==> src/rtl/ascii_add_ctrl.sv <==
// Two-digit ASCII adder: takes two ASCII decimal digits over a valid/ready
// channel and returns their sum as one or two ASCII digits on an output channel.
module ascii_add_ctrl #(
  parameter bit LEAD_ZERO = 1'b1
) (
  input  logic       CLK,
  input  logic       RST,
  input  logic [7:0] CHAR_IN,
  input  logic       CHAR_VALID,
  output logic       CHAR_READY,
  output logic [7:0] OUT_CHAR,
  output logic       OUT_VALID,
  input  logic       OUT_READY,
  output logic       ERR,
  output logic       BUSY
);

  // state   | meaning
  // S_A     | await operand A
  // S_B     | await operand B
  // S_SUM   | register A + B (one cycle)
  // S_TENS  | present tens digit
  // S_UNITS | present units digit
  typedef enum logic [2:0] {
    S_A     = 3'd0,
    S_B     = 3'd1,
    S_SUM   = 3'd2,
    S_TENS  = 3'd3,
    S_UNITS = 3'd4
  } state_t;

  state_t     state_q, state_d;
  logic [3:0] a_q, a_d;
  logic [3:0] b_q, b_d;
  logic [4:0] sum_q, sum_d;
  logic       err_q, err_d;

  logic       is_digit;
  logic [7:0] char_off;
  logic [3:0] digit;
  logic       accept;
  logic [4:0] sum_ab;
  logic       tens_ab;
  logic       tens_q;
  logic [4:0] units_full;
  logic [3:0] units_q;

  assign is_digit   = (CHAR_IN >= 8'h30) && (CHAR_IN <= 8'h39);
  assign char_off   = CHAR_IN - 8'h30;
  assign digit      = char_off[3:0];
  assign accept     = CHAR_VALID && CHAR_READY;
  assign sum_ab     = {1'b0, a_q} + {1'b0, b_q};
  assign tens_ab    = (sum_ab >= 5'd10);
  assign tens_q     = (sum_q >= 5'd10);
  assign units_full = tens_q ? (sum_q - 5'd10) : sum_q;
  assign units_q    = units_full[3:0];

  always_ff @(posedge CLK or posedge RST) begin
    if (RST) begin
      state_q <= S_A;
      a_q     <= 4'd0;
      b_q     <= 4'd0;
      sum_q   <= 5'd0;
      err_q   <= 1'b0;
    end else begin
      state_q <= state_d;
      a_q     <= a_d;
      b_q     <= b_d;
      sum_q   <= sum_d;
      err_q   <= err_d;
    end
  end

  always_comb begin
    state_d = state_q;
    a_d     = a_q;
    b_d     = b_q;
    sum_d   = sum_q;
    err_d   = 1'b0;
    case (state_q)
      S_A: begin
        if (accept) begin
          if (is_digit) begin
            a_d     = digit;
            state_d = S_B;
          end else begin
            err_d = 1'b1;
          end
        end
      end
      S_B: begin
        if (accept) begin
          if (is_digit) begin
            b_d     = digit;
            state_d = S_SUM;
          end else begin
            // a bad second operand throws away the whole pair
            err_d   = 1'b1;
            a_d     = 4'd0;
            state_d = S_A;
          end
        end
      end
      S_SUM: begin
        sum_d   = sum_ab;
        state_d = (LEAD_ZERO || tens_ab) ? S_TENS : S_UNITS;
      end
      S_TENS: begin
        if (OUT_READY) state_d = S_UNITS;
      end
      S_UNITS: begin
        if (OUT_READY) state_d = S_A;
      end
      default: state_d = S_A;
    endcase
  end

  // outputs decode from state only, so reset clears them without waiting for a clock
  always_comb begin
    CHAR_READY = 1'b0;
    OUT_VALID  = 1'b0;
    OUT_CHAR   = 8'h00;
    BUSY       = (state_q != S_A);
    ERR        = err_q;
    case (state_q)
      S_A, S_B: CHAR_READY = 1'b1;
      S_TENS: begin
        OUT_VALID = 1'b1;
        OUT_CHAR  = 8'h30 + {7'd0, tens_q};
      end
      S_UNITS: begin
        OUT_VALID = 1'b1;
        OUT_CHAR  = 8'h30 + {4'd0, units_q};
      end
      default: ;
    endcase
  end

endmodule

==> config.mk <==
export PLATFORM = asap7
export DESIGN_NAME = ascii_add_ctrl
export DESIGN_NICKNAME = d
export VERILOG_FILES = /design/src/rtl/ascii_add_ctrl.sv
export SDC_FILE = /design/constraint.sdc
export NUM_CORES = 1
export LEC_CHECK = 0
export BUFFER_PORTS_ARGS = -buffer_cell BUFx2_ASAP7_75t_R
export CAP_MARGIN = 20
export CORE_UTILIZATION = 51
export CORNER = WC
export CTS_BUF_LIST = BUFx2_ASAP7_75t_R
export DETAILED_ROUTE_END_ITERATION = 6
export HOLD_SLACK_MARGIN = 6.0
export PLACE_DENSITY = 0.79
export SYNTH_ARGS = -nofsm -noshare
export SYNTH_HDL_FRONTEND = slang
export SYNTH_SLANG_ARGS = --single-unit
==> constraint.sdc <==
# times in ps, capacitances in fF
create_clock -name CLK -period 360 [get_ports CLK]
set_input_delay 72 -clock CLK [delete_from_list [all_inputs] [get_ports CLK]]
set_output_delay 72 -clock CLK [all_outputs]
set_load 10 [all_outputs]
==> out/metrics.csv, run 1 <==
metric,value,unit
synth_seq_area_share,0.415,
setup_viol,11,
grt_max_degree,18,
drcViolationCount,0,
routed.top_layer,M5,
cp_cell_sequence,AND2x2 -> OA21x2 -> NOR2x1 -> OAI22x1 -> AND4x2 -> BUFx6f,
syn_area,15.5,sq um
slowest_stage,DFFASRHQNx1,
setup_ws,-91.4,ps
cap_violations,0,
slew_violations,0,
row_count,20,
synth.distinct_cells,29,
portBuffers,21,
fillers,132,
drt-m2-wl,110,microns
finalHoldViolCount,0,
wl_per_cell,1.53,microns
syn_avg_cell_area,0.135,sq um
dp_hpwl,240,microns
tightest_slew,227,ps
postSynthCellCount,115,
rsz0062_at_grt,yes,
root_buffer,BUFx2,
drtIter0Drc,18,
finalNonFillerCells,225,
die_y,7.52,microns
p_leak,280,nW
max-slew-margin-rel,0.291,
fin_crit_sh,1.25,
regArea,6.44,sq um
yosysWarningCount,1,
peakVddDrop,10.3,mV
finalNetCount,201,
worstSetupStartpoint,sum_q[1],
via_per_inst,5.77,
period_minus_slack,451,ps
grt.overflow.total,0,
grtUsageTotal,0.0777,
initial_core_util,0.528,
worst-path-max-fanout,3,
end_kind,primary output,
violations,setup timing,
multi_input_area,8.06,sq um
clk_latency,65,ps
max_freq,2220,MHz
outcome,"complete, but fails checks",
fp.dieArea,56.6,sq um
detailroute.wirelength.m4,32,microns
r2r_start,a_q[0],
m3WireLength,189,microns
clk_pin_slew_worst_paths,46,ps
ioPinCount,24,
num_antenna_cells,0,
htree_levels,1,
clockBufferDepth,2,
grt_pass1_vias,1284,
syn_to_final_growth,47.9,%
dp_slack,-47.9,ps
min_from,CHAR_IN[0],
cts_tree,built,
globalplace.congestion,0.509,
finClkSkew,5.32,ps
hold_path.class,in2reg,
coreArea,29.5,sq um
grt_pass1_wl,571,microns
cp-start-kind,flip-flop,
cts_buffers,3,
cp_data_arrival_time,379,ps
postCtsHoldBufs,0,
synth_seq_cells,17,
firstDrtPassIters,2,
vias,1299,
drive_above_1_share,0.546,
wirelength,344,microns
powerDensity,14400,nW/um^2
drtAntennaViolNets,0,
dp.cells,208,
critPathMaxStageDelay,96,ps
critPathRequiredTime,288,ps
die_width,7.52,microns
cts_sinks,17,
worstSetupPathType,reg2out,
-- worst paths after layout --
kind,cells after the start,to,slack [ps]
max,6,OUT_CHAR[2],-91
min,2,b_q[0],36
max reg2reg,8,sum_q[3],-55
min reg2reg,1,sum_q[0],89
max in group asynchronous,2,sum_q[4],255
min in group asynchronous,2,b_q[3],56
-- cells in the mapped netlist, drive strengths merged --
cell type  number  share of area
TIEHI           1         0.0028
INV            17          0.049
NAND2           7          0.039
AND5            5          0.038
AOI21           3          0.023
OAI21           2          0.015
NAND3           1          0.010
AND4            3          0.021
OAI22           3          0.028
XNOR2           2          0.021
BUF             9          0.051
AND2            5          0.028
TIELO           1         0.0028
FA              3          0.039
DFFASRHQN      17           0.41
OR2             3          0.019
AO21            9          0.055
AND3            2          0.011
OR3             6          0.035
NOR2            7          0.039
OA21            9          0.059
-- routing by layer --
layer  up-vias  global-route usage
M7           -                   0
M6           0                   0
M5           0              0.0235
M4          15              0.0180
M3          94               0.181
M2         701               0.153
M1         489                   -
-- kinds of logic after synthesis --
kind of cell    count (synthesis)  share of synthesized area
compound gates                 26                      0.180
xor+xnor                        2                     0.0206
fa+ha+maj                       3                     0.0394
buf+inv                        26                     0.0994
flops                          17                      0.415
other cells                     2                    0.00563
simple gates                   39                      0.240
-- timing repair --
action | CTS | global route
setup buffers | 10 | 5
gates resized for setup | 40 | 10
pin swaps | 8 | 10
setup endpoints to repair | 15 | 21
-- registers in the layout (all words and copies together) (netlist names) --
register	count
ERR	1
a_q	4
b_q	4
state_q	3
sum_q	5
-- cells in the final DEF, fill, tap and decap left out, types with 4 or more instances in the layout --
| master | count |
|---|---|
| BUFx2 | 40 |
| DFFASRHQNx1 | 17 |
| TIEHIx1 | 17 |
| INVx1 | 15 |
| BUFx6f | 12 |
| OA21x2 | 9 |
| BUFx3 | 9 |
| AO21x2 | 6 |
| AND5x1 | 5 |
| NOR2x1 | 4 |
| AND2x2 | 4 |
| NAND2x1 | 4 |
-- final cells by class --
type / instances / area share
clock buffers: 4 / 0.0127
inverters: 17 / 0.0336
multi-input cells: 70 / 0.351
flip-flops and latches: 17 / 0.280
well taps: 40 / 0.0507
tie cells: 19 / 0.0361
repair buffers: 58 / 0.236
-- through the flow --
stage	utilization	TNS [ps]	power (mW)	hold slack [ps]	cell area, sq um
CTS	0.765	-637	0.322	35.9	22.5
detailed placement	0.688	-93.7	0.261	88.6	20.3
floorplan	-	-136	0.229	80.8	16.7
finish	0.781	-618	0.331	35.5	23.0
global route	0.781	-798	0.342	34.1	23.0
global placement	0.688	-65.2	0.258	87.5	20.3
-- power by group --
part	total, mW	switching (mW)	internal, mW
sequential	0.0690	0.00827	0.0606
combinational	0.240	0.124	0.115
clock	0.0222	0.0134	0.00880
-- worst max-delay path, delay by kind of cell (launching register included) --
| family | cells | cell delay (ps) |
|---|---|---|
| AOI/OAI and AO/OA | 2 | 65 |
| buffers and inverters | 1 | 37 |
| and+or+nand+nor | 3 | 114 |
| DFF | 1 | 96 |
(Power assumes the default switching activity.)
==> inputs of run 2 (changes only) <==
==> config.mk (replaced) <==
export PLATFORM = asap7
export DESIGN_NAME = ascii_add_ctrl
export DESIGN_NICKNAME = d
export VERILOG_FILES = /design/src/rtl/ascii_add_ctrl.sv
export SDC_FILE = /design/constraint.sdc
export NUM_CORES = 1
export LEC_CHECK = 0
export BUFFER_PORTS_ARGS = -buffer_cell BUFx2_ASAP7_75t_R
export CAP_MARGIN = 10
export CELL_PAD_IN_SITES_DETAIL_PLACEMENT = 2
export CELL_PAD_IN_SITES_GLOBAL_PLACEMENT = 2
export CORE_UTILIZATION = 32
export CORNER = WC
export CTS_BUF_LIST = BUFx16f_ASAP7_75t_R
export DETAILED_ROUTE_END_ITERATION = 6
export HOLD_SLACK_MARGIN = 6.0
export PLACE_DENSITY_LB_ADDON = 0.1
export SYNTH_ARGS = -nofsm -noshare
export SYNTH_HDL_FRONTEND = slang
export SYNTH_SLANG_ARGS = --single-unit
==> run 2 against run 1 <==
The flow still finishes with violations (setup timing); critical path depth unchanged; sequential share of layout area shrank 0.49 points; worst setup slack better by 34 ps; clock-buffer cell count down 1; sequential power increased by 2%; global-route usage decreased by 1.7 points; critical endpoint unchanged.
==> out/metrics.csv, run 2 (synthesis gave the netlist of run 1 again) <==
metric,value,unit,change
cts_buffers,3,,unchanged
final_cell_mix,"BUFx2 (34), DFFASRHQNx1 (17), TIEHIx1 (17), INVx1 (16), BUFx6f (12)",,
min_to,b_q[0],,
end_kind,primary output,,
critPathMaxStageDelay,84,ps,-12 ps
syn_to_final_growth,50.6,%,
outcome,"complete, but fails checks",,
initial_core_util,0.333,,-0.195
clk_pin_slew_worst_paths,14,ps,-32 ps
die_width,8.97,microns,+19%
max-slew-margin-rel,0.265,,-0.0259
critPathRequiredTime,288,ps,about the same
fin_util,0.502,,-0.279
firstDrtPassIters,2,,unchanged
coreArea,46.7,sq um,+58%
globalplace.congestion,0.497,,-2.3%
largest_reg_flops,5,,unchanged
dp.cells,220,,+5.8%
cap_violations,0,,unchanged
worstSetupPathType,reg2out,,
grt_pass1_vias,1298,,+1.1%
drcViolationCount,0,,unchanged
vias,1204,,-7.3%
via_per_inst,5.23,,-9.3%
regArea,6.44,sq um,unchanged
min_path_cells,2,,unchanged
grt_pass1_wl,603,microns,+5.6%
finalNonFillerCells,230,,+2.2%
drtAntennaViolNets,0,,unchanged
min_from,CHAR_IN[0],,
powerDensity,15400,nW/um^2,+6.6%
hold_path.class,in2reg,,
finalNetCount,196,,-2.5%
layout_commonest_cell,BUFx2,,
finClkSkew,1.85,ps,-3.47 ps
grtUsageTotal,0.0608,,-0.0169
htree_levels,1,,unchanged
fin_area,23.4,sq um,+1.8%
wl_per_cell,1.59,microns,+4.1%
r2r_cells,8,,unchanged
setup_viol,10,,-1
worst-path-max-fanout,3,,unchanged
fillers,328,,+150%
die_y,8.97,microns,+19%
root_buffer,BUFx16f,,
dp_hpwl,293,microns,+22%
num_antenna_cells,0,,unchanged
row_count,25,,+25%
cp-start-kind,flip-flop,,
drtIter0Drc,34,,+16
tns,-373,ps,+245 ps
p_leak,288,nW,+2.7%
wirelength,366,microns,+6.4%
reg.largest.list,"sum_q: 5 flops, a_q: 4 flops, b_q: 4 flops",,
whs,61.5,ps,+26.0 ps
grt.overflow.total,0,,unchanged
tightest_slew,235,ps,+8.30 ps
max_freq,2400,MHz,+8.2%
fp.dieArea,80.4,sq um,+42%
fin_crit_sh,1.16,,-0.0946
rsz0062_at_grt,yes,,
postPlaceCellArea,20.7,sq um,+2.2%
multi_input_area,8.02,sq um,-0.54%
period_minus_slack,417,ps,-34.0 ps
cts_sinks,17,,unchanged
clockBufferDepth,2,,unchanged
r2r_end,sum_q[3],,
clk_latency,50,ps,-15 ps
cts_tree,built,,
total_power,0.359,mW,+8.5%
top_register,sum_q,,
setup_ws,-57.3,ps,+34.0 ps
r2r_start,a_q[0],,
postCtsHoldBufs,0,,unchanged
grt_max_degree,18,,unchanged
portBuffers,21,,unchanged
drive_above_1_share,0.528,,-0.0182
peakVddDrop,3.74,mV,-64%
slew_violations,0,,unchanged
finalHoldViolCount,0,,unchanged
dp_slack,-56.3,ps,-8.35 ps
ff2ff_setup_slack,-51,ps,+4 ps
violations,setup timing,,
ioPinCount,24,,unchanged
cp_cell_sequence,AND2x2 -> OA21x2 -> NOR2x1 -> OAI22x1 -> AND4x2 -> BUFx6f,,
cp_data_arrival_time,345,ps,-34 ps
slowest_stage,DFFASRHQNx1,,
==> run 2: worst max-delay path, delay by kind of cell, from the launching register on <==
kind	cells	cell delay (ps)
AOI/OAI and AO/OA	2	63
buffers and inverters	1	36
DFF	1	84
and+or+nand+nor	3	112
==> run 2: power breakdown <==
group          internal (mW)  leakage, nW  switching, mW
registers             0.0614         37.8        0.00879
logic                  0.106          228          0.120
clock network         0.0454         21.6         0.0177
==> run 2: layout make-up <==
type / instances / area share
Clock buffer: 3 / 0.0411
Sequential cell: 17 / 0.275
Multi-Input combinational cell: 70 / 0.343
Clock inverter: 1 / 0.00187
Timing Repair Buffer: 53 / 0.208
Tap cell: 50 / 0.0623
Inverter: 17 / 0.0330
Tie cell: 19 / 0.0355
==> run 2: layer usage <==
layer  up-vias  share of wire  routed length [microns]  GRT usage
M1         479              -                        -          -
M2         669           0.36                      132      0.117
M3          37           0.56                      204      0.142
M4          19          0.041                       15     0.0157
M5           0          0.036                       13     0.0176
M6           0              0                        0          0
M7           -              0                        0          0
==> run 2: worst max path at each step <==
stage | startpoint | endpoint | slack (ps) | cells after the start
floorplan | b_q[0] | sum_q[3] | -44 | 8
global placement | a_q[0] | sum_q[3] | -41 | 8
detailed placement | a_q[0] | sum_q[3] | -56 | 8
CTS | sum_q[1] | OUT_CHAR[2] | -60 | 6
global route | a_q[0] | sum_q[3] | -70 | 8
finish | sum_q[2] | OUT_CHAR[2] | -57 | 6
==> run 2: what timing repair did <==
action | in CTS | in global routing
setup buffers | 4 | 3
resized for setup | 27 | 16
setup endpoints to repair | 11 | 22
pin swaps | 7 | 9
==> inputs of run 3 (changes only) <==
--- a/config.mk
+++ b/config.mk
@@ -9,7 +9,7 @@
 export CAP_MARGIN = 10
 export CELL_PAD_IN_SITES_DETAIL_PLACEMENT = 2
 export CELL_PAD_IN_SITES_GLOBAL_PLACEMENT = 2
-export CORE_UTILIZATION = 32
+export CORE_UTILIZATION = 35
 export CORNER = WC
 export CTS_BUF_LIST = BUFx16f_ASAP7_75t_R
 export DETAILED_ROUTE_END_ITERATION = 6
==> constraint.sdc (replaced) <==
# times in ps, capacitances in fF
create_clock -name CLK -period 460 [get_ports CLK]
set_input_delay 92 -clock CLK [delete_from_list [all_inputs] [get_ports CLK]]
set_output_delay 92 -clock CLK [all_outputs]
set_load 10 [all_outputs]
==> run 3 against run 2 <==
The run now ends clean; critical path depth is the same; clock skew up 0.68 ps; hold slack improved by 19 ps; cell count shrank 11%; via count shrank 6.6%; global-route usage decreased by 0.089 points; clock-buffer cell count did not move; critical path type unchanged; largest power group unchanged.
==> out/metrics.csv, run 3 (synthesis gave the netlist of run 1 again) <==
metric,value,unit,change
critPathRequiredTime,368,ps,+80 ps
root_buffer,BUFx16f,,
multi_input_area,7.52,sq um,-6.2%
drtIter0Drc,8,,-76%
regArea,6.44,sq um,unchanged
coreArea,42.7,sq um,-8.5%
slew_violations,0,,unchanged
grt.overflow.total,0,,unchanged
htree_levels,1,,unchanged
fin_crit_sh,0.971,,
clockBufferDepth,2,,unchanged
r2r_cells,8,,unchanged
globalplace.congestion,0.479,,-3.5%
grtUsageTotal,0.0599,,-0.000888
cts_resized,1,,-96%
cts_tree,built,,
tns,0,ps,+373 ps
cp-start-kind,flip-flop,,
p_sw,0.104,mW,-29%
slowest_stage,DFFASRHQNx1,,
end_kind,primary output,,
p_clk_frac,0.205,,+0.029
internal_power,0.138,mW,-35%
clk_pin_slew_worst_paths,14,ps,about the same
cp_cell_sequence,AND2x2 -> OA21x2 -> NOR2x1 -> OAI22x1 -> AND4x1 -> BUFx3,,
tightest_slew,246,ps,+11.0 ps
cts_setup_buffers,0,,-4
cap_violations,0,,unchanged
power_frac_comb,0.568,,-0.061
worst-path-max-fanout,3,,unchanged
largest_reg_flops,5,,unchanged
top_register,sum_q,,
drive_above_1_share,0.385,,-0.143
peakVddDrop,2.32,mV,-38%
whs,80.9,ps,+19.4 ps
die_y,8.66,microns,-3.4%
die_width,8.66,microns,-3.4%
final_cell_mix,"BUFx2 (28), DFFASRHQNx1 (17), TIEHIx1 (17), INVx1 (17), OA21x2 (9)",,
finalHoldViolCount,0,,unchanged
row_count,24,,-4.0%
period_minus_slack,447,ps,
portBuffers,21,,unchanged
critPathMaxStageDelay,84,ps,about the same
cp_data_arrival_time,355,ps,+9 ps
layout_commonest_cell,BUFx2,,
switching_share,0.430,,+0.0213
cts_sinks,17,,unchanged
dp_hpwl,279,microns,-4.7%
ioPinCount,24,,unchanged
powerDensity,12100,nW/um^2,-21%
finalNetCount,172,,-12%
syn_to_final_growth,29.3,%,
vias,1124,,-6.6%
max_freq,2240,MHz,
max-slew-margin-rel,0.230,,-0.0343
grt_max_degree,18,,unchanged
grt_pass1_vias,1168,,-10%
drtAntennaViolNets,0,,unchanged
fp.dieArea,75.0,sq um,-6.7%
wirelength,338,microns,-7.7%
wl_per_cell,1.66,microns,+4.1%
min_path_cells,2,,unchanged
worstSetupPathType,reg2out,,
power_frac_seq,0.227,,+0.032
finClkSkew,2.53,ps,+0.681 ps
via_per_inst,5.51,,+5.3%
rsz0062_at_grt,no,,
setup_viol,0,,-10
p_leak,204,nW,-29%
reg.largest.list,"sum_q: 5 flops, a_q: 4 flops, b_q: 4 flops",,
firstDrtPassIters,2,,unchanged
grt_pass1_wl,560,microns,-7.1%
clk_latency,51,ps,about the same
outcome,"complete, no violations",,
cts_buffers,3,,unchanged
drcViolationCount,0,,unchanged
fillers,307,,-6.4%
initial_core_util,0.364,,+0.0309
postCtsHoldBufs,0,,unchanged
hold_path.class,in2reg,,
num_antenna_cells,0,,unchanged
==> run 3: cell types whose count changed in the layout (fill, tap and decap cells not counted), sizes merged <==
| cell | change |
|---|---|
| BUF | -24 |
==> run 3: worst max-delay path: cells and delay by family (launching register included) <==
kind / cells / cell delay [ps]
buffers and inverters: 1 / 48
and+or+nand+nor: 3 / 107
AOI/OAI and AO/OA: 2 / 65
DFF: 1 / 84
==> run 3: through the flow <==
stage | setup WS, ps | area (sq um) | utilization | power [mW] | instances
after detailed placement | 34.4 | 19.1 | 0.447 | 0.194 | 200
after floorplan | 10.8 | 16.3 | - | 0.172 | 132
after global placement | 47.9 | 19.1 | 0.447 | 0.192 | 200
final | 13.3 | 20.1 | 0.471 | 0.242 | 204
after CTS | 9.55 | 20.1 | 0.471 | 0.244 | 204
after global routing | 0.445 | 20.1 | 0.471 | 0.251 | 204
==> run 3: layout make-up <==
type | instances | share of cell area
multi-input cells | 70 | 0.374
well taps | 48 | 0.0697
tie cells | 19 | 0.0414
clock inverters | 1 | 0.00218
clock buffers | 3 | 0.0479
repair buffers | 29 | 0.106
inverters | 17 | 0.0377
flip-flops and latches | 17 | 0.321
==> run 3: metal layers <==
metal | GRT usage | routed length, microns
M6 | 0 | 0
M4 | 0.0185 | 14
M5 | 0.0262 | 16
M3 | 0.127 | 178
M7 | 0 | 0
M2 | 0.119 | 128
==> run 3: power by group through the flow <==
stage | registers, mW | logic, mW | clock network [mW]
after global routing | 0.0557 | 0.144 | 0.0512
after detailed placement | 0.0554 | 0.139 | 0
final | 0.0549 | 0.138 | 0.0497
after global placement | 0.0552 | 0.136 | 0
after floorplan | 0.0560 | 0.116 | 0
after CTS | 0.0550 | 0.139 | 0.0500
==> run 3: path summary, 6_finish.rpt <==
path,startpoint,endpoint,slack [ps]
max in group asynchronous,RST,sum_q[0],307
worst min register to register,sum_q[0],sum_q[0],90
worst min-delay path,CHAR_IN[0],b_q[0],81
worst max-delay path,sum_q[2],OUT_CHAR[2],13
min in group asynchronous,RST,b_q[2],107
worst max register to register,b_q[0],sum_q[3],36
